===== config.mk =====
export PLATFORM = asap7
export DESIGN_NAME = frame_sync_tx
export DESIGN_NICKNAME = d
export VERILOG_FILES = /design/src/rtl/uart_pkg.sv /design/src/rtl/uart_bit_timer.sv /design/src/rtl/frame_sync_tx.sv
export SDC_FILE = /design/constraint.sdc
export NUM_CORES = 1
export LEC_CHECK = 0
export BUFFER_PORTS_ARGS = -buffer_cell BUFx3_ASAP7_75t_R
export CORE_ASPECT_RATIO = 0.7
export CORE_MARGIN = 1.2
export CORE_UTILIZATION = 45
export CORNER = TC
export DETAILED_ROUTE_END_ITERATION = 12
export PLACE_DENSITY_LB_ADDON = 0.05
export SETUP_SLACK_MARGIN = 50.0
export SYNTH_ARGS = -nofsm -noshare
export SYNTH_HDL_FRONTEND = slang
export SYNTH_SLANG_ARGS = --single-unit

===== constraint.sdc =====
# times in ps, capacitances in fF
create_clock -name clk -period 310 [get_ports clk]
set_input_delay 46.5 -clock clk [delete_from_list [all_inputs] [get_ports clk]]
set_output_delay 46.5 -clock clk [all_outputs]
set_load 10 [all_outputs]

===== src/rtl/uart_pkg.sv =====
// Shared constants for the frame-sync UART serializer: FSM state codes and default parameters.
// Latency: n/a (package only).
// Backpressure: n/a (package only).
package uart_pkg;

    // FSM state encoding, kept as plain constants so older tools and scripts can read them.
    localparam int STATE_W = 2;
    localparam logic [STATE_W-1:0] ST_IDLE  = 2'd0;
    localparam logic [STATE_W-1:0] ST_START = 2'd1;
    localparam logic [STATE_W-1:0] ST_DATA  = 2'd2;
    localparam logic [STATE_W-1:0] ST_STOP  = 2'd3;

    // Default line format: 8N1 at 6x oversample, sync character = Win1252 Euro.
    localparam int          OVERSAMPLE_DEF = 6;
    localparam int          DATA_BITS_DEF  = 8;
    localparam int          STOP_BITS_DEF  = 1;
    localparam logic [7:0]  EURO_CHAR      = 8'h80;

    // Counter widths sized for the largest legal parameters (OVERSAMPLE 16, DATA_BITS 8).
    localparam int TICK_W   = 4;
    localparam int BITCNT_W = 3;

endpackage


===== src/rtl/uart_bit_timer.sv =====
// Bit-period timer: counts OVERSAMPLE uart_clk ticks per serial bit and flags the tick that ends a bit.
// Latency: bit_done is combinational from the current count and uart_clk; restart takes effect next clk.
// Backpressure: none; free-running on uart_clk, re-aligned by restart.
//
// Ports: clk/rst_n (async active-low), uart_clk (oversample tick), restart (reload at character start),
//        bit_done (high on the uart_clk that closes the current bit).
module uart_bit_timer
    import uart_pkg::*;
#(
    parameter int OVERSAMPLE = OVERSAMPLE_DEF
) (
    input  logic clk,
    input  logic rst_n,
    input  logic uart_clk,
    input  logic restart,
    output logic bit_done
);

    localparam logic [TICK_W-1:0] RELOAD = TICK_W'(OVERSAMPLE - 1);

    logic [TICK_W-1:0] cnt_q;
    logic [TICK_W-1:0] cnt_d;

    assign bit_done = uart_clk && (cnt_q == '0);

    // The counter also runs while the transmitter idles; that is harmless because every
    // character start reloads it, so bit boundaries are always measured from the load tick.
    always_comb begin
        cnt_d = cnt_q;
        if (restart) begin
            cnt_d = RELOAD;
        end else if (uart_clk) begin
            cnt_d = (cnt_q == '0) ? RELOAD : cnt_q - 1'b1;
        end
    end

    always_ff @(posedge clk or negedge rst_n) begin
        if (!rst_n) begin
            cnt_q <= '0;
        end else begin
            cnt_q <= cnt_d;
        end
    end

endmodule


===== src/rtl/frame_sync_tx.sv =====
// UART serializer sending one sync character per video frame, plus host bytes in the gaps.
// Latency: load on a uart_clk in IDLE, start bit on tx from the next clk; character = (1+DATA_BITS+STOP_BITS)*OVERSAMPLE ticks.
// Backpressure: data_ready only in IDLE on a uart_clk with no sync due; one sync may queue, a further strobe pulses sync_miss.
//
// Ports: clk, rst_n (async active-low); enable_frame (frame strobe); uart_clk (oversample tick);
//        sync_char / data_in / data_valid / data_ready (host handshake); tx, busy, sync_miss (registered).
module frame_sync_tx
    import uart_pkg::*;
#(
    parameter int          OVERSAMPLE = OVERSAMPLE_DEF,
    parameter int          DATA_BITS  = DATA_BITS_DEF,
    parameter int          STOP_BITS  = STOP_BITS_DEF,
    parameter int unsigned SYNC_CHAR  = 32'(EURO_CHAR)
) (
    input  logic                 clk,
    input  logic                 rst_n,
    input  logic                 enable_frame,
    input  logic                 uart_clk,
    input  logic [DATA_BITS-1:0] sync_char,
    input  logic [DATA_BITS-1:0] data_in,
    input  logic                 data_valid,
    output logic                 data_ready,
    output logic                 tx,
    output logic                 busy,
    output logic                 sync_miss
);

    // Reject illegal configurations at elaboration rather than producing a malformed line.
    if (OVERSAMPLE < 2 || OVERSAMPLE > 16) begin : g_bad_oversample
        $error("frame_sync_tx: OVERSAMPLE must be 2..16");
    end
    if (DATA_BITS < 5 || DATA_BITS > 8) begin : g_bad_data_bits
        $error("frame_sync_tx: DATA_BITS must be 5..8");
    end
    if (STOP_BITS < 1 || STOP_BITS > 2) begin : g_bad_stop_bits
        $error("frame_sync_tx: STOP_BITS must be 1..2");
    end
    if (SYNC_CHAR >= (32'd1 << DATA_BITS)) begin : g_bad_sync_char
        $error("frame_sync_tx: SYNC_CHAR does not fit in DATA_BITS");
    end

    localparam logic [BITCNT_W-1:0] LAST_DATA = BITCNT_W'(DATA_BITS - 1);
    localparam logic [BITCNT_W-1:0] LAST_STOP = BITCNT_W'(STOP_BITS - 1);

    logic [STATE_W-1:0]   state_q,     state_d;
    logic                 sync_pend_q, sync_pend_d;
    logic [DATA_BITS-1:0] shift_q,     shift_d;
    logic [BITCNT_W-1:0]  bit_cnt_q,   bit_cnt_d;
    logic                 tx_q,        tx_d;
    logic                 busy_q,      busy_d;
    logic                 sync_miss_q, sync_miss_d;

    logic idle;
    logic load_sync;
    logic load_data;
    logic bit_done;

    assign idle       = (state_q == ST_IDLE);
    // A due sync (queued or arriving now) always beats host data on the same tick.
    assign load_sync  = idle && uart_clk && (sync_pend_q || enable_frame);
    assign data_ready = idle && uart_clk && !sync_pend_q && !enable_frame;
    assign load_data  = data_ready && data_valid;

    uart_bit_timer #(
        .OVERSAMPLE (OVERSAMPLE)
    ) u_bit_timer (
        .clk      (clk),
        .rst_n    (rst_n),
        .uart_clk (uart_clk),
        .restart  (load_sync || load_data),
        .bit_done (bit_done)
    );

    always_comb begin
        state_d     = state_q;
        sync_pend_d = sync_pend_q;
        shift_d     = shift_q;
        bit_cnt_d   = bit_cnt_q;
        tx_d        = tx_q;
        busy_d      = busy_q;
        sync_miss_d = 1'b0;

        case (state_q)
            ST_IDLE: begin
                if (load_sync) begin
                    shift_d     = sync_char;
                    sync_pend_d = 1'b0;
                    state_d     = ST_START;
                    tx_d        = 1'b0;
                    busy_d      = 1'b1;
                end else if (load_data) begin
                    shift_d = data_in;
                    state_d = ST_START;
                    tx_d    = 1'b0;
                    busy_d  = 1'b1;
                end else if (enable_frame) begin
                    sync_pend_d = 1'b1;
                end
            end
            ST_START: begin
                if (bit_done) begin
                    state_d   = ST_DATA;
                    tx_d      = shift_q[0];
                    shift_d   = {1'b1, shift_q[DATA_BITS-1:1]};
                    bit_cnt_d = '0;
                end
            end
            ST_DATA: begin
                // Each data bit is put on the line when the previous bit ends.
                if (bit_done) begin
                    if (bit_cnt_q == LAST_DATA) begin
                        state_d   = ST_STOP;
                        tx_d      = 1'b1;
                        bit_cnt_d = '0;
                    end else begin
                        tx_d      = shift_q[0];
                        shift_d   = {1'b1, shift_q[DATA_BITS-1:1]};
                        bit_cnt_d = bit_cnt_q + 1'b1;
                    end
                end
            end
            ST_STOP: begin
                if (bit_done) begin
                    if (bit_cnt_q == LAST_STOP) begin
                        state_d = ST_IDLE;
                        busy_d  = 1'b0;
                    end else begin
                        bit_cnt_d = bit_cnt_q + 1'b1;
                    end
                end
            end
            default: begin
                state_d = ST_IDLE;
            end
        endcase

        // Only one sync can be queued behind a character in flight; a second strobe is reported.
        if (!idle && enable_frame) begin
            if (sync_pend_q) begin
                sync_miss_d = 1'b1;
            end else begin
                sync_pend_d = 1'b1;
            end
        end
    end

    always_ff @(posedge clk or negedge rst_n) begin
        if (!rst_n) begin
            state_q     <= ST_IDLE;
            sync_pend_q <= 1'b0;
            shift_q     <= '1;
            bit_cnt_q   <= '0;
            tx_q        <= 1'b1;
            busy_q      <= 1'b0;
            sync_miss_q <= 1'b0;
        end else begin
            state_q     <= state_d;
            sync_pend_q <= sync_pend_d;
            shift_q     <= shift_d;
            bit_cnt_q   <= bit_cnt_d;
            tx_q        <= tx_d;
            busy_q      <= busy_d;
            sync_miss_q <= sync_miss_d;
        end
    end

    assign tx        = tx_q;
    assign busy      = busy_q;
    assign sync_miss = sync_miss_q;

endmodule


===== asap7_excerpts/config.mk =====
# Excerpt of asap7/config.mk
# A value set with ?= is a default, which the design's own settings replace.
export DONT_USE_CELLS          = *x1p*_ASAP7* *xp*_ASAP7*
export DONT_USE_CELLS          += SDF* ICG*
export IO_PLACER_H             ?= M4
export IO_PLACER_V             ?= M5
export MIN_ROUTING_LAYER       ?= M2
export MIN_CLK_ROUTING_LAYER   ?= M4
export MAX_ROUTING_LAYER       ?= M7

===== asap7_excerpts/tech.lef =====
# Excerpt of asap7/lef/asap7_tech_1x_201209.lef
LAYER M1
  TYPE ROUTING ;
  DIRECTION VERTICAL ;
  PITCH 0.036 ;
  WIDTH 0.018 ;
END M1
LAYER M2
  TYPE ROUTING ;
  DIRECTION HORIZONTAL ;
  WIDTH 0.018 ;
  PITCH 0.045 0.036 ;
END M2
LAYER M3
  TYPE ROUTING ;
  DIRECTION VERTICAL ;
  PITCH 0.036 ;
  WIDTH 0.018 ;
END M3
LAYER M4
  TYPE ROUTING ;
  DIRECTION HORIZONTAL ;
  PITCH 0.048 ;
  WIDTH 0.024 ;
END M4
LAYER M5
  TYPE ROUTING ;
  DIRECTION VERTICAL ;
  PITCH 0.048 ;
  WIDTH 0.024 ;
END M5
LAYER M6
  TYPE ROUTING ;
  DIRECTION HORIZONTAL ;
  PITCH 0.064 ;
  WIDTH 0.032 ;
END M6
LAYER M7
  TYPE ROUTING ;
  DIRECTION VERTICAL ;
  PITCH 0.064 ;
  WIDTH 0.032 ;
  TYPE ROUTING ;
  DIRECTION VERTICAL ;
END M7
# Excerpt of asap7/lef/asap7sc7p5t_28_R_1x_220121a.lef
SITE asap7sc7p5t
  CLASS CORE ;
  SIZE 0.054 BY 0.270 ;
END asap7sc7p5t

===== asap7_excerpts/setRC.tcl =====
# Excerpt of asap7/setRC.tcl
# Resistance in kohm and capacitance in fF, per um of wire. Final timing uses extracted values instead.
set_layer_rc -layer M2 -resistance 4.62311E-02 -capacitance 1.84542E-01
set_layer_rc -layer M3 -resistance 3.63251E-02 -capacitance 1.53955E-01
set_layer_rc -layer M4 -resistance 2.03083E-02 -capacitance 1.89434E-01
set_layer_rc -layer M5 -resistance 1.93005E-02 -capacitance 1.71593E-01
set_layer_rc -layer M6 -resistance 1.18619E-02 -capacitance 1.76146E-01
set_layer_rc -layer M7 -resistance 1.25311E-02 -capacitance 1.47030E-01
set_wire_rc -signal -resistance 3.23151E-02 -capacitance 1.73323E-01
set_wire_rc -clock -resistance 5.13971E-02 -capacitance 1.44549E-01

===== asap7_excerpts/cells.lib =====
/* An excerpt, not the whole library; the values are those that the flow read. It holds, for a
   selection of cell families, the type with the most instances after synthesis of run 1. It also
   covers part of the worst setup path after layout of run 1. Some of that path's arcs have their
   delay table, with only the index points near the path's slews and loads. Further tables are
   examples, with their first few index points only. Units and nominal conditions, the same in each
   file, are given once. Other cells, attributes and tables are omitted. */
/* asap7/lib/NLDM/asap7sc7p5t_INVBUF_RVT_TT_nldm_220122.lib.gz */
library (asap7sc7p5t_INVBUF_RVT_TT_nldm_211120) {
  delay_model : table_lookup;
  capacitive_load_unit (1,ff);
  leakage_power_unit : "1pW";
  time_unit : "1ps";
  voltage_unit : "1V";
  nom_temperature : 25;
  nom_voltage : 0.7;
  operating_conditions (PVT_0P7V_25C) {
    process : 1;
    temperature : 25;
    voltage : 0.7;
  }
  lu_table_template (delay_template_7x7_x1) {
    variable_1 : input_net_transition;
    variable_2 : total_output_net_capacitance;
  }
  cell (BUFx3_ASAP7_75t_R) {
    area : 0.08748;
    pin (Y) {
      direction : output;
      function : "A";
      timing () {
        related_pin : "A";
        timing_sense : positive_unate;
        timing_type : combinational;
        cell_rise (delay_template_7x7_x1) {
          index_1 ("20, 40");
          index_2 ("1.44, 2.88");
          values ( \
            "20.3993, 22.7706", \
            "25.6271, 28.069" \
          );
        }
      }
    }
    pin (A) {
      direction : input;
      capacitance : 0.62959;
    }
  }
  cell (BUFx6f_ASAP7_75t_R) {
    area : 0.1458;
    pin (Y) {
      direction : output;
      function : "A";
      timing () {
        related_pin : "A";
        timing_sense : positive_unate;
        timing_type : combinational;
        cell_rise (delay_template_7x7_x1) {
          index_1 ("20, 40, 80");
          index_2 ("5.76, 11.52, 23.04");
          values ( \
            "22.1322, 26.3731, 34.3126", \
            "27.1907, 31.4782, 39.4574", \
            "34.1041, 38.4662, 46.4557" \
          );
        }
      }
    }
    pin (A) {
      direction : input;
      capacitance : 1.20287;
    }
  }
  cell (INVx1_ASAP7_75t_R) {
    area : 0.04374;
    leakage_power () {
      value : 51.1588;
    }
    pin (Y) {
      direction : output;
      function : "!A";
    }
    pin (A) {
      direction : input;
      capacitance : 0.619928;
    }
  }
}
/* asap7/lib/NLDM/asap7sc7p5t_OA_RVT_TT_nldm_211120.lib.gz */
library (asap7sc7p5t_OA_RVT_TT_nldm_211120) {
  cell (OA21x2_ASAP7_75t_R) {
    area : 0.10206;
    leakage_power () {
      value : 177.822;
    }
    pin (Y) {
      direction : output;
      function : "(A1 * B) + (A2 * B)";
    }
    pin (A1) {
      direction : input;
      capacitance : 0.554684;
    }
    pin (A2) {
      direction : input;
      capacitance : 0.584891;
    }
    pin (B) {
      direction : input;
      capacitance : 0.572654;
    }
  }
}
/* asap7/lib/NLDM/asap7sc7p5t_SEQ_RVT_TT_nldm_220123.lib */
library (asap7sc7p5t_SEQ_RVT_TT_nldm_220123) {
  lu_table_template (delay_template_7x7) {
    variable_1 : input_net_transition;
    variable_2 : total_output_net_capacitance;
  }
  power_lut_template (passive_power_template_7x1) {
    variable_1 : input_transition_time;
  }
  cell (DFFASRHQNx1_ASAP7_75t_R) {
    area : 0.37908;
    leakage_power () {
      value : 288.555;
    }
    pin (QN) {
      direction : output;
      function : "IQN";
      timing () {
        related_pin : "CLK";
        timing_sense : non_unate;
        timing_type : rising_edge;
        cell_rise (delay_template_7x7) {
          index_1 ("10, 20, 40, 80");
          index_2 ("1.44, 2.88");
          values ( \
            "58.1956, 66.7304", \
            "61.5683, 70.0939", \
            "67.1315, 75.668", \
            "75.034, 83.5705" \
          );
        }
      }
    }
    pin (CLK) {
      direction : input;
      capacitance : 0.462899;
      internal_power () {
        when : "(!D * !RESETN * !SETN * !QN)";
        rise_power (passive_power_template_7x1) {
          index_1 ("5, 10, 20");
          values ( \
            "0.267014, 0.264108, 0.259228" \
          );
        }
      }
    }
    pin (D) {
      direction : input;
      capacitance : 0.561679;
    }
    pin (RESETN) {
      direction : input;
      capacitance : 0.73979;
    }
    pin (SETN) {
      direction : input;
      capacitance : 1.07945;
    }
    ff (IQN,IQNN) {
      clear : "!SETN";
      clocked_on : "CLK";
      next_state : "!D";
      preset : "!RESETN";
    }
  }
}
/* asap7/lib/NLDM/asap7sc7p5t_SIMPLE_RVT_TT_nldm_211120.lib.gz */
library (asap7sc7p5t_SIMPLE_RVT_TT_nldm_211120) {
  lu_table_template (delay_template_7x7_x1) {
    variable_1 : input_net_transition;
    variable_2 : total_output_net_capacitance;
  }
  cell (AND3x1_ASAP7_75t_R) {
    area : 0.08748;
    pin (Y) {
      direction : output;
      function : "(A * B * C)";
      timing () {
        related_pin : "C";
        timing_sense : positive_unate;
        timing_type : combinational;
        cell_rise (delay_template_7x7_x1) {
          index_1 ("10, 20");
          index_2 ("1.44, 2.88, 5.76");
          values ( \
            "28.0267, 34.4878, 46.3021", \
            "29.7683, 36.2138, 48.0218" \
          );
        }
      }
    }
    pin (A) {
      direction : input;
      capacitance : 0.589755;
    }
    pin (B) {
      direction : input;
      capacitance : 0.553015;
    }
    pin (C) {
      direction : input;
      capacitance : 0.55229;
    }
  }
  cell (AND3x4_ASAP7_75t_R) {
    area : 0.20412;
    pin (Y) {
      direction : output;
      function : "(A * B * C)";
      timing () {
        related_pin : "A";
        timing_sense : positive_unate;
        timing_type : combinational;
        cell_rise (delay_template_7x7_x1) {
          index_1 ("5, 10, 20, 40");
          index_2 ("2.88, 5.76, 11.52");
          values ( \
            "25.2975, 29.5242, 36.5511", \
            "26.796, 30.8637, 37.8794", \
            "29.6881, 33.8923, 40.8977", \
            "35.2086, 39.3627, 46.4841" \
          );
        }
      }
    }
    pin (A) {
      direction : input;
      capacitance : 0.994911;
    }
    pin (B) {
      direction : input;
      capacitance : 0.952843;
    }
    pin (C) {
      direction : input;
      capacitance : 0.984791;
    }
  }
  cell (NAND2x1_ASAP7_75t_R) {
    area : 0.08748;
    leakage_power () {
      value : 91.2355;
    }
    pin (Y) {
      direction : output;
      function : "(!A) + (!B)";
    }
    pin (A) {
      direction : input;
      capacitance : 0.990183;
    }
    pin (B) {
      direction : input;
      capacitance : 0.990331;
    }
  }
}

== Cells and area after synthesis of run 1, for the excerpt's cell types ==
{| class="wikitable"
|+ Cells by type
! cell !! number !! area of all instances (sq um)
|-
| DFFASRHQNx1 || 21 || 7.961
|-
| INVx1 || 18 || 0.787
|-
| NAND2x1 || 15 || 1.312
|-
| OA21x2 || 12 || 1.225
|-
| AND3x1 || 8 || 0.700
|-
| BUFx6f || 2 || 0.292
|-
| BUFx3 || 2 || 0.175
|-
| types not in the excerpt (24) || 63 || 9.652
|-
| all cells || 141 || 22.103
|}

== Cell delays on the worst setup path of the routed design of run 1 ==
Extracted parasitics: loads include the wires, and delays are computed at the effective capacitance, not at the whole load.

* Kind: reg-to-output
* Clock arrival at the launching flip-flop: 47.8 ps

{| class="wikitable"
|+ Arc by arc
! cell !! arc !! edge in and out !! wire delay to the input (ps) !! slew at the input (ps) !! fanout !! output load (fF) !! arc delay (ps) !! output arrival (ps)
|-
| DFFASRHQNx1 || CLK to QN || rise to rise || 0.0 || 39.0 || 2 || 1.64 || 68.0 || 115.8
|-
| BUFx3 || A to Y || rise to rise || 0.2 || 28.4 || 2 || 2.09 || 23.6 || 139.6
|-
| AND3x4 || A to Y || rise to rise || 0.2 || 11.1 || 2 || 1.49 || 25.1 || 165.0
|-
| AND3x1 || C to Y || rise to rise || 0.1 || 11.3 || 1 || 1.47 || 28.3 || 193.5
|-
| BUFx6f || A to Y || rise to rise || 0.2 || 20.3 || 1 || 10.45 || 25.1 || 218.7
|}

* Arrival: 219.8 ps
* Data required time: 263.5 ps
* Setup slack: 43.7 ps

==> impl_metrics.py, run 1 <==
metrics = {
    "cts": {
        "cts_buffer_depth": 2,
        "clk_pin_slew_worst_paths_ps": 39,
        "ctsHtreeMaxLevel": 1,
        "cts_buffers": 3,
        "cts-root-buf": "BUFx2",
        "clkSinkCount": 21,
        "cts_tree": "done",
        "clk_latency_ps": 49,
    },
    "die": {
        "fp.dieW_um": 10.8,
        "die-area_um2": 89.0,
        "ios": 25,
        "fp.coreArea_um2": 47.2,
        "die_h_um": 8.26,
        "initial_utilization_pct": 46.9,
        "rows": 21,
    },
    "cells_and_area": {
        "n_antenna_cell": 0,
        "area_growth_pct": 27.7,
        "fillers": 238,
        "nets": 228,
        "drive_gt1_share_pct": 48.5,
    },
    "yosys": {
        "async_flop_share_pct": 100,
        "synthTopCellsByArea": "DFFASRHQNx1, AO31x2, NAND2x1",
        "avgSynthCellArea_um2": 0.157,
        "ys.flop_type": "DFFASRHQNx1",
        "yosys-top-cells-count": "DFFASRHQNx1, INVx1, NAND2x1",
        "yosys_warnings": 1,
        "yosysMostFrequentCell": "DFFASRHQNx1",
        "syn_area_um2": 22.1,
        "syn_inst": 141,
        "synth_top_area_share_pct": 36.0,
        "yosys.area.top_type": "DFFASRHQNx1",
        "ys_types": 31,
        "ys_seq_area_share_pct": 36.0,
        "synth_seq_cells": 21,
    },
    "worst_setup_path": {
        "worstSetupPathType": "reg -> out",
        "reg2reg_depth": 5,
        "end_kind": "primary output",
        "r2r-end": "shift_q[4]",
        "start_kind": "register",
        "critPathArrivalTime_ps": 220,
        "crit_path_max_fanout": 2,
        "ff2ff_setup_slack_ps": 50,
        "cp.required_ps": 264,
        "rr_startpoint": "state_q[0]",
    },
    "pwr": {
        "vdd_ir_drop_max_uv": 3570,
        "leakage_nw": 24.7,
        "power_density_nw_per_um2": 9930,
    },
    "sta": {
        "finalMaxSlewViolations": 0,
        "worst_pin_slew_ps": 72.9,
        "fin_worst_skew_ps": 5.69,
        "setup_viol_count_final": 0,
        "max_freq_ghz": 3.76,
        "period_minus_slack_ps": 266,
        "hold_viol": 0,
        "rsz0062_at_grt": "yes",
        "finalCritPeriodShare_pct": 85.9,
        "slew_headroom_pct": 77.2,
        "hold_ws_ps": 10.6,
        "finalSetupTns_ps": 0,
    },
    "route": {
        "avgRoutedWirePerCell_um": 1.81,
        "drc_errors": 0,
        "vias": 1587,
        "drt_pre_antenna_iters": 4,
        "drtIter0Drc": 46,
        "ant_nets": 0,
        "finalWirelength_um": 450,
        "via_per_inst": 6.40,
    },
    "global_route": {
        "grt_max_degree": 22,
        "use_m3_pct": 10.3,
        "use_m4_pct": 3.26,
        "busiest_layer": "M2",
        "grt_usage_pct": 6.14,
        "grt_pass1_wl_um": 685,
        "gr-total-overflow": 0,
        "grt_pass1_vias": 1466,
        "gr-usage-m2_pct": 15.2,
    },
    "outcome": {
        "outcome": "complete, no violations",
    },
    "place": {
        "place_hpwl_um": 317,
        "place.gp.congestion": 0.572,
        "port_buffers": 24,
    },
    "flow_run": {
        "cap_violations": 0,
    },
    "min_path": {
        "min_path_type": "in -> async",
    },
}
[worst max path at each step]
stage | start | end | slack, ps
after global placement | state_q[1] | data_ready | 40
final | state_q[0] | data_ready | 44
after global routing | state_q[0] | data_ready | 33
after floorplan | state_q[1] | shift_q[0] | 52
after detailed placement | state_q[1] | shift_q[2] | 38
after CTS | state_q[0] | data_ready | 42
[per-layer routing]
layer / vias to the layer above / routed length [um] / part of all wire [%]
M7: - / 0 / 0
M3: 85 / 194 / 43
M4: 12 / 45 / 10
M6: 0 / 0 / 0
M2: 874 / 198 / 44
M1: 616 / - / -
M5: 0 / 12 / 2.7
[per-stage QoR]
stage	std cells	util [%]	area [um^2]	power (mW)	setup slack, ps
3_3_place_gp	224	54.2	25.5	0.220	40.0
3_5_place_dp	224	54.2	25.5	0.222	38.4
6_report	248	59.9	28.2	0.280	43.7
4_1_cts	240	57.8	27.2	0.273	42.5
2_1_floorplan	161	-	23.0	0.206	52.4
5_1_grt	248	59.9	28.2	0.292	32.9
[final cells by class]
type                       instances  area, um^2  share of cell area (%)
tap                               42        1.22                    4.34
clock buffer                       4       0.423                    1.50
sequential                        21        7.96                    28.2
multi-input combinational         93        12.4                    43.9
tie                               21       0.919                    3.25
inverter                          18       0.816                    2.89
timing repair buffer              49        4.51                    16.0
[report_power, final]
part | switching [mW] | internal [mW] | total [mW]
registers | 0.0152 | 0.0855 | 0.101
clock network | 0.0254 | 0.0235 | 0.0489
logic | 0.0658 | 0.0649 | 0.131
total | 0.106 | 0.174 | 0.280
[cell families (layout without fill, tap and decap cells)]
group	count (synthesis)	in the layout	synth area share (%)
simple gates	45	45	23.4
compound gates	44	45	28.8
buf+inv	27	71	9.37
flops	21	21	36.0
xor+xnor	3	3	2.18
other cells	1	21	0.198
[timing repair]
| action | CTS | global route |
|---|---|---|
| hold endpoints to repair | 12 | 0 |
| endpoints found under the setup margin | 10 | 13 |
| cloned | 0 | 1 |
| gates resized for setup | 4 | 2 |
| pin swaps | 3 | 1 |
| setup buffers | 11 | 7 |
| hold buffers | 1 | 0 |
[registers in the layout (all words and copies together) (netlist names)]
register	flops
shift_q	8
u_bit_timer.cnt_q	4
bit_cnt_q	3
state_q	2
busy	1
sync_miss	1
sync_pend_q	1
tx	1
[worst max-delay path, cell delays in order, from the launching register on]
cell and delay, ps:
DFFASRHQNx1 68, BUFx3 24, AND3x4 25, AND3x1 28, BUFx6f 25
[layout by cell type (no fill, tap or decap), types with 2 or more instances in the layout]
master / instances
BUFx3: 44
DFFASRHQNx1: 21
TIEHIx1: 21
INVx1: 16
NAND2x1: 15
OA21x2: 12
AO31x2: 9
AND4x2: 9
AND3x1: 7
AO221x1: 7
OAI22x1: 5
AOI21x1: 4
BUFx2: 4
BUFx6f: 4
NAND3x2: 3
XOR2x2: 3
AND2x2: 3
NAND3x1: 2
INVx2: 2
AO21x1: 2
OA211x2: 2
(Power assumes the default switching activity.)
==> run 2, diff against run 1 <==
Settings changed: CORE_MARGIN 1.2 to not set, CTS_BUF_LIST set to BUFx2_ASAP7_75t_R.
Clock period 310 ps to 320 ps, I/O delays scaled along.
==> impl_metrics.py, run 2 (synthesized netlist as in run 1, its figures left out) <==
metrics = {
    "outcome": {
        "outcome": "complete, no violations",
    },
    "place": {
        "place_hpwl_um": 305,
        "place_inst": 219,
        "port_buffers": 24,
        "place.gp.congestion": 0.515,
        "dpl_cell_area_um2": 25.1,
    },
    "cts": {
        "ctsHtreeMaxLevel": 1,
        "clk_pin_slew_worst_paths_ps": 39,
        "cts_tree": "done",
        "clkSinkCount": 21,
        "clk_latency_ps": 49,
        "cts_buffers": 3,
        "cts_buffer_depth": 2,
        "cts-root-buf": "BUFx2",
    },
    "die": {
        "rows": 21,
        "fp.dieW_um": 10.4,
        "die-area_um2": 81.6,
        "initial_utilization_pct": 46.9,
        "die_h_um": 7.86,
        "fp.coreArea_um2": 47.2,
        "ios": 25,
    },
    "cells_and_area": {
        "nets": 221,
        "fin_cells": 241,
        "drive_gt1_share_pct": 46.2,
        "top_regs": "shift_q (8), u_bit_timer.cnt_q (4), bit_cnt_q (3)",
        "design_area_um2": 27.4,
        "largest_reg_flops": 8,
        "area_growth_pct": 23.9,
        "largest_register": "shift_q",
        "n_antenna_cell": 0,
        "final_cell_mix": "BUFx3, DFFASRHQNx1, TIEHIx1",
        "final_common_cell": "BUFx3",
    },
    "worst_setup_path": {
        "reg2reg_depth": 4,
        "ff2ff_setup_slack_ps": 59,
        "path_cells": "AND3x4 -> AND3x1 -> BUFx3",
        "crit_path_max_fanout": 9,
        "r2r-end": "shift_q[2]",
        "start_kind": "register",
        "worstSetupPathType": "reg -> out",
        "rr_startpoint": "bit_cnt_q[0]",
        "end_kind": "primary output",
        "crit_slowest_cell": "DFFASRHQNx1",
        "cp.required_ps": 272,
        "cpPeakStageDelay_ps": 70,
        "critPathArrivalTime_ps": 214,
    },
    "sta": {
        "hold_viol": 0,
        "fin_worst_skew_ps": 4.03,
        "hold_ws_ps": 9.55,
        "worst_pin_slew_ps": 80.3,
        "rsz0062_at_grt": "no",
        "finalCritPeriodShare_pct": 82.0,
        "finalMaxSlewViolations": 0,
        "max_freq_ghz": 3.81,
        "finalSetupTns_ps": 0,
        "period_minus_slack_ps": 262,
        "slew_headroom_pct": 74.9,
        "setup_viol_count_final": 0,
    },
    "pwr": {
        "p_sw_uw": 101,
        "intPower_uw": 150,
        "power_frac_seq_pct": 42.0,
        "p_clk_share_pct": 14.4,
        "power_density_nw_per_um2": 9180,
        "vdd_ir_drop_max_uv": 2590,
        "leakage_nw": 23.0,
        "swShare_pct": 40.4,
        "finalPower_uw": 251,
        "pwr-share-comb_pct": 43.6,
    },
    "route": {
        "m2_length_um": 175,
        "route.m3.wl_um": 182,
        "finalWirelength_um": 411,
        "via_per_inst": 6.49,
        "vias": 1565,
        "ant_nets": 0,
        "avgRoutedWirePerCell_um": 1.71,
        "dr_wl_m4_um": 45,
        "drc_errors": 0,
        "drt_pre_antenna_iters": 3,
        "drtIter0Drc": 48,
    },
    "global_route": {
        "grt_pass1_vias": 1456,
        "grt_max_degree": 22,
        "grt_pass1_wl_um": 685,
        "grt_usage_pct": 6.64,
        "gr-total-overflow": 0,
    },
    "min_path": {
        "min_path_type": "in -> async",
    },
    "flow_run": {
        "cap_violations": 0,
    },
}
[run 2: timing repair]
action                     in CTS  in global routing
setup buffers                   9                  7
hold endpoints to repair       12                  0
setup endpoints to repair      10                  8
pin swaps                       3                  1
resized for setup               2                  2
hold buffers                    1                  0
cloned                          1                  0
[run 2: area by class of cell]
| cell class | instances | area (um^2) |
|---|---|---|
| clock buffer | 3 | 0.219 |
| clock inverter | 1 | 0.0583 |
| fill | 268 | 19.8 |
| inverter | 18 | 0.802 |
| multi-input combinational | 93 | 12.4 |
| sequential | 21 | 7.96 |
| tap | 42 | 1.22 |
| tie | 21 | 0.919 |
| timing repair buffer | 42 | 3.78 |
[run 2: through the flow]
step	setup WS [ps]	util, %
2_1_floorplan	56.4	-
3_3_place_gp	40.9	53.2
3_5_place_dp	35.6	53.2
4_1_cts	53.2	56.6
5_1_grt	50.3	58.1
6_report	57.5	58.1
[run 2: worst max path at each step]
stage | end | startpoint | cells after the start
floorplan | shift_q[0] | state_q[1] | 6
global placement | shift_q[2] | state_q[0] | 4
detailed placement | shift_q[2] | state_q[0] | 4
CTS | data_ready | state_q[1] | 3
global route | data_ready | state_q[0] | 3
finish | data_ready | state_q[0] | 3
[run 2: power by group through the flow]
stage	registers, mW	clock network, mW	logic [mW]
6_report	0.106	0.0362	0.110
4_1_cts	0.105	0.0363	0.103
3_5_place_dp	0.111	0	0.0914
2_1_floorplan	0.0979	0	0.102
3_3_place_gp	0.111	0	0.0911
5_1_grt	0.107	0.0386	0.115
[run 2: critical path, delay by kind of cell, from the launching register on]
family | cells | cell delay (ps)
flops | 1 | 70
simple gates | 2 | 64
buf+inv | 1 | 31
[run 2: layer usage]
layer	share of wire [%]	track usage, %	vias to the layer above
M1	-	-	600
M2	43	15.9	861
M3	44	12.1	93
M4	11	2.94	11
M5	1.9	1.64	0
M6	0	0	0
M7	0	0	-
==> run 3, diff against run 2 <==
Clock period 320 ps to 260 ps, I/O delays scaled along.
==> impl_metrics.py, run 3 (synthesized netlist as in run 1, its figures left out) <==
metrics = {
    "pwr": {
        "power_density_nw_per_um2": 11500,
        "vdd_ir_drop_max_uv": 3680,
        "leakage_nw": 27.9,
        "finalPower_uw": 341,
    },
    "flow_run": {
        "cap_violations": 0,
    },
    "die": {
        "initial_utilization_pct": 46.9,
        "die-area_um2": 81.6,
        "fp.coreArea_um2": 47.2,
        "fp.dieW_um": 10.4,
        "rows": 21,
        "die_h_um": 7.86,
        "ios": 25,
    },
    "place": {
        "dp_slack_ps": -1.26,
        "port_buffers": 24,
        "place_hpwl_um": 326,
        "place.gp.congestion": 0.531,
        "dpl_cell_area_um2": 26.7,
    },
    "global_route": {
        "gr-total-overflow": 0,
        "grt_pass1_wl_um": 743,
        "grt_pass1_vias": 1535,
        "grt_max_degree": 22,
        "grt_usage_pct": 7.14,
    },
    "route": {
        "m2_length_um": 189,
        "avgRoutedWirePerCell_um": 1.78,
        "via_per_inst": 6.43,
        "route.m3.wl_um": 207,
        "dr_wl_m4_um": 45,
        "drt_pre_antenna_iters": 4,
        "ant_nets": 0,
        "vias": 1628,
        "finalWirelength_um": 451,
        "drtIter0Drc": 53,
        "drc_errors": 0,
    },
    "worst_setup_path": {
        "cp_top_family": "flip-flops",
        "start_kind": "register",
        "crit_slowest_cell": "DFFASRHQNx1",
        "worstSetupPathType": "reg -> reg",
        "path_cells": "BUFx6f -> OA31x2 -> NAND3x2 -> AND4x2 -> AO31x2",
        "crit_buf_inv": 1,
        "end_kind": "register",
        "rr_startpoint": "state_q[0]",
        "r2r-end": "shift_q[3]",
        "crit_path_max_fanout": 9,
        "critPathArrivalTime_ps": 286,
        "reg2reg_depth": 5,
        "cp.required_ps": 293,
        "cpPeakStageDelay_ps": 78,
        "ff2ff_setup_slack_ps": 6,
    },
    "cts": {
        "cts_buffer_depth": 2,
        "cts_buffers": 3,
        "clkSinkCount": 21,
        "clk_pin_slew_worst_paths_ps": 36,
        "cts_tree": "done",
        "cts-root-buf": "BUFx2",
        "clk_latency_ps": 48,
        "ctsHtreeMaxLevel": 1,
    },
    "min_path": {
        "min_path_type": "in -> async",
    },
    "outcome": {
        "outcome": "complete, no violations",
    },
    "sta": {
        "slew_headroom_pct": 75.2,
        "setup_viol_count_final": 0,
        "hold_ws_ps": 3.43,
        "hold_viol": 0,
        "fin_worst_skew_ps": 4.12,
        "worst_pin_slew_ps": 79.2,
        "rsz0062_at_grt": "yes",
        "finalWorstSetupSlack_ps": 6.39,
        "period_minus_slack_ps": 254,
        "max_freq_ghz": 3.94,
        "finalMaxSlewViolations": 0,
        "finalCritPeriodShare_pct": 97.5,
    },
    "cells_and_area": {
        "n_antenna_cell": 0,
        "largest_register": "shift_q",
        "final_common_cell": "BUFx3",
        "top_regs": "shift_q (8), u_bit_timer.cnt_q (4), bit_cnt_q (3)",
        "area_growth_pct": 33.8,
        "drive_gt1_share_pct": 52.6,
        "final_cell_mix": "BUFx3, DFFASRHQNx1, TIEHIx1",
        "design_area_um2": 29.6,
        "nets": 233,
        "final_util_pct": 62.7,
        "largest_reg_flops": 8,
    },
}
run 3: changes by cell type in the layout (fill, tap and decap cells not counted), moves of 2 or more:
cell / previous run / this run
BUFx6f: 2 / 10
NAND2x1: 15 / 12
NAND2x2: 0 / 3
BUFx3: 39 / 41
INVx1: 17 / 15
run 3: per-stage QoR:
step	TNS (ps)	instances
after floorplan	0	161
after global placement	0	234
after detailed placement	-1.75	234
after CTS	0	248
after global routing	-0.946	253
final	0	253
run 3: how the worst max path moves through the flow:
stage	startpoint	end	slack, ps	cells past startpoint
detailed placement	state_q[0]	shift_q[3]	-1	4
CTS	state_q[0]	shift_q[3]	6	5
finish	state_q[0]	shift_q[3]	6	5
global route	state_q[0]	data_ready	-0.9	3
global placement	state_q[0]	shift_q[1]	6	4
floorplan	state_q[1]	shift_q[0]	9	6
run 3: metal layers:
metal / share of wire [%] / vias up / GRT usage [%]
M1: - / 626 / -
M2: 42 / 894 / 18.0
M3: 46 / 97 / 12.9
M4: 10 / 11 / 2.75
M5: 2.0 / 0 / 1.26
M6: 0 / 0 / 0
M7: 0 / - / 0
run 3: area by class of cell:
class / count / area [um^2]
Fill cell: 247 / 17.6
Timing Repair Buffer: 54 / 5.50
Inverter: 18 / 0.846
Clock inverter: 1 / 0.0583
Clock buffer: 3 / 0.219
Sequential cell: 21 / 7.96
Multi-Input combinational cell: 93 / 12.9
Tap cell: 42 / 1.22
Tie cell: 21 / 0.919
run 3: report_power, final:
part / switching [mW] / internal, mW / leakage [nW]
sequential: 0.0129 / 0.102 / 3.66
clock: 0.0296 / 0.0130 / 0.256
combinational: 0.0912 / 0.0925 / 24.0
total: 0.134 / 0.207 / 27.9
run 3: timing repair:
| action | 4_1_cts | 5_1_grt |
|---|---|---|
| setup endpoints to repair | 20 | 20 |
| resized for setup | 11 | 10 |
| hold buffers | 1 | 0 |
| pin swaps | 2 | 7 |
| setup buffers | 8 | 5 |
| gates cloned | 1 | 0 |
| endpoints found under the hold margin | 16 | 0 |
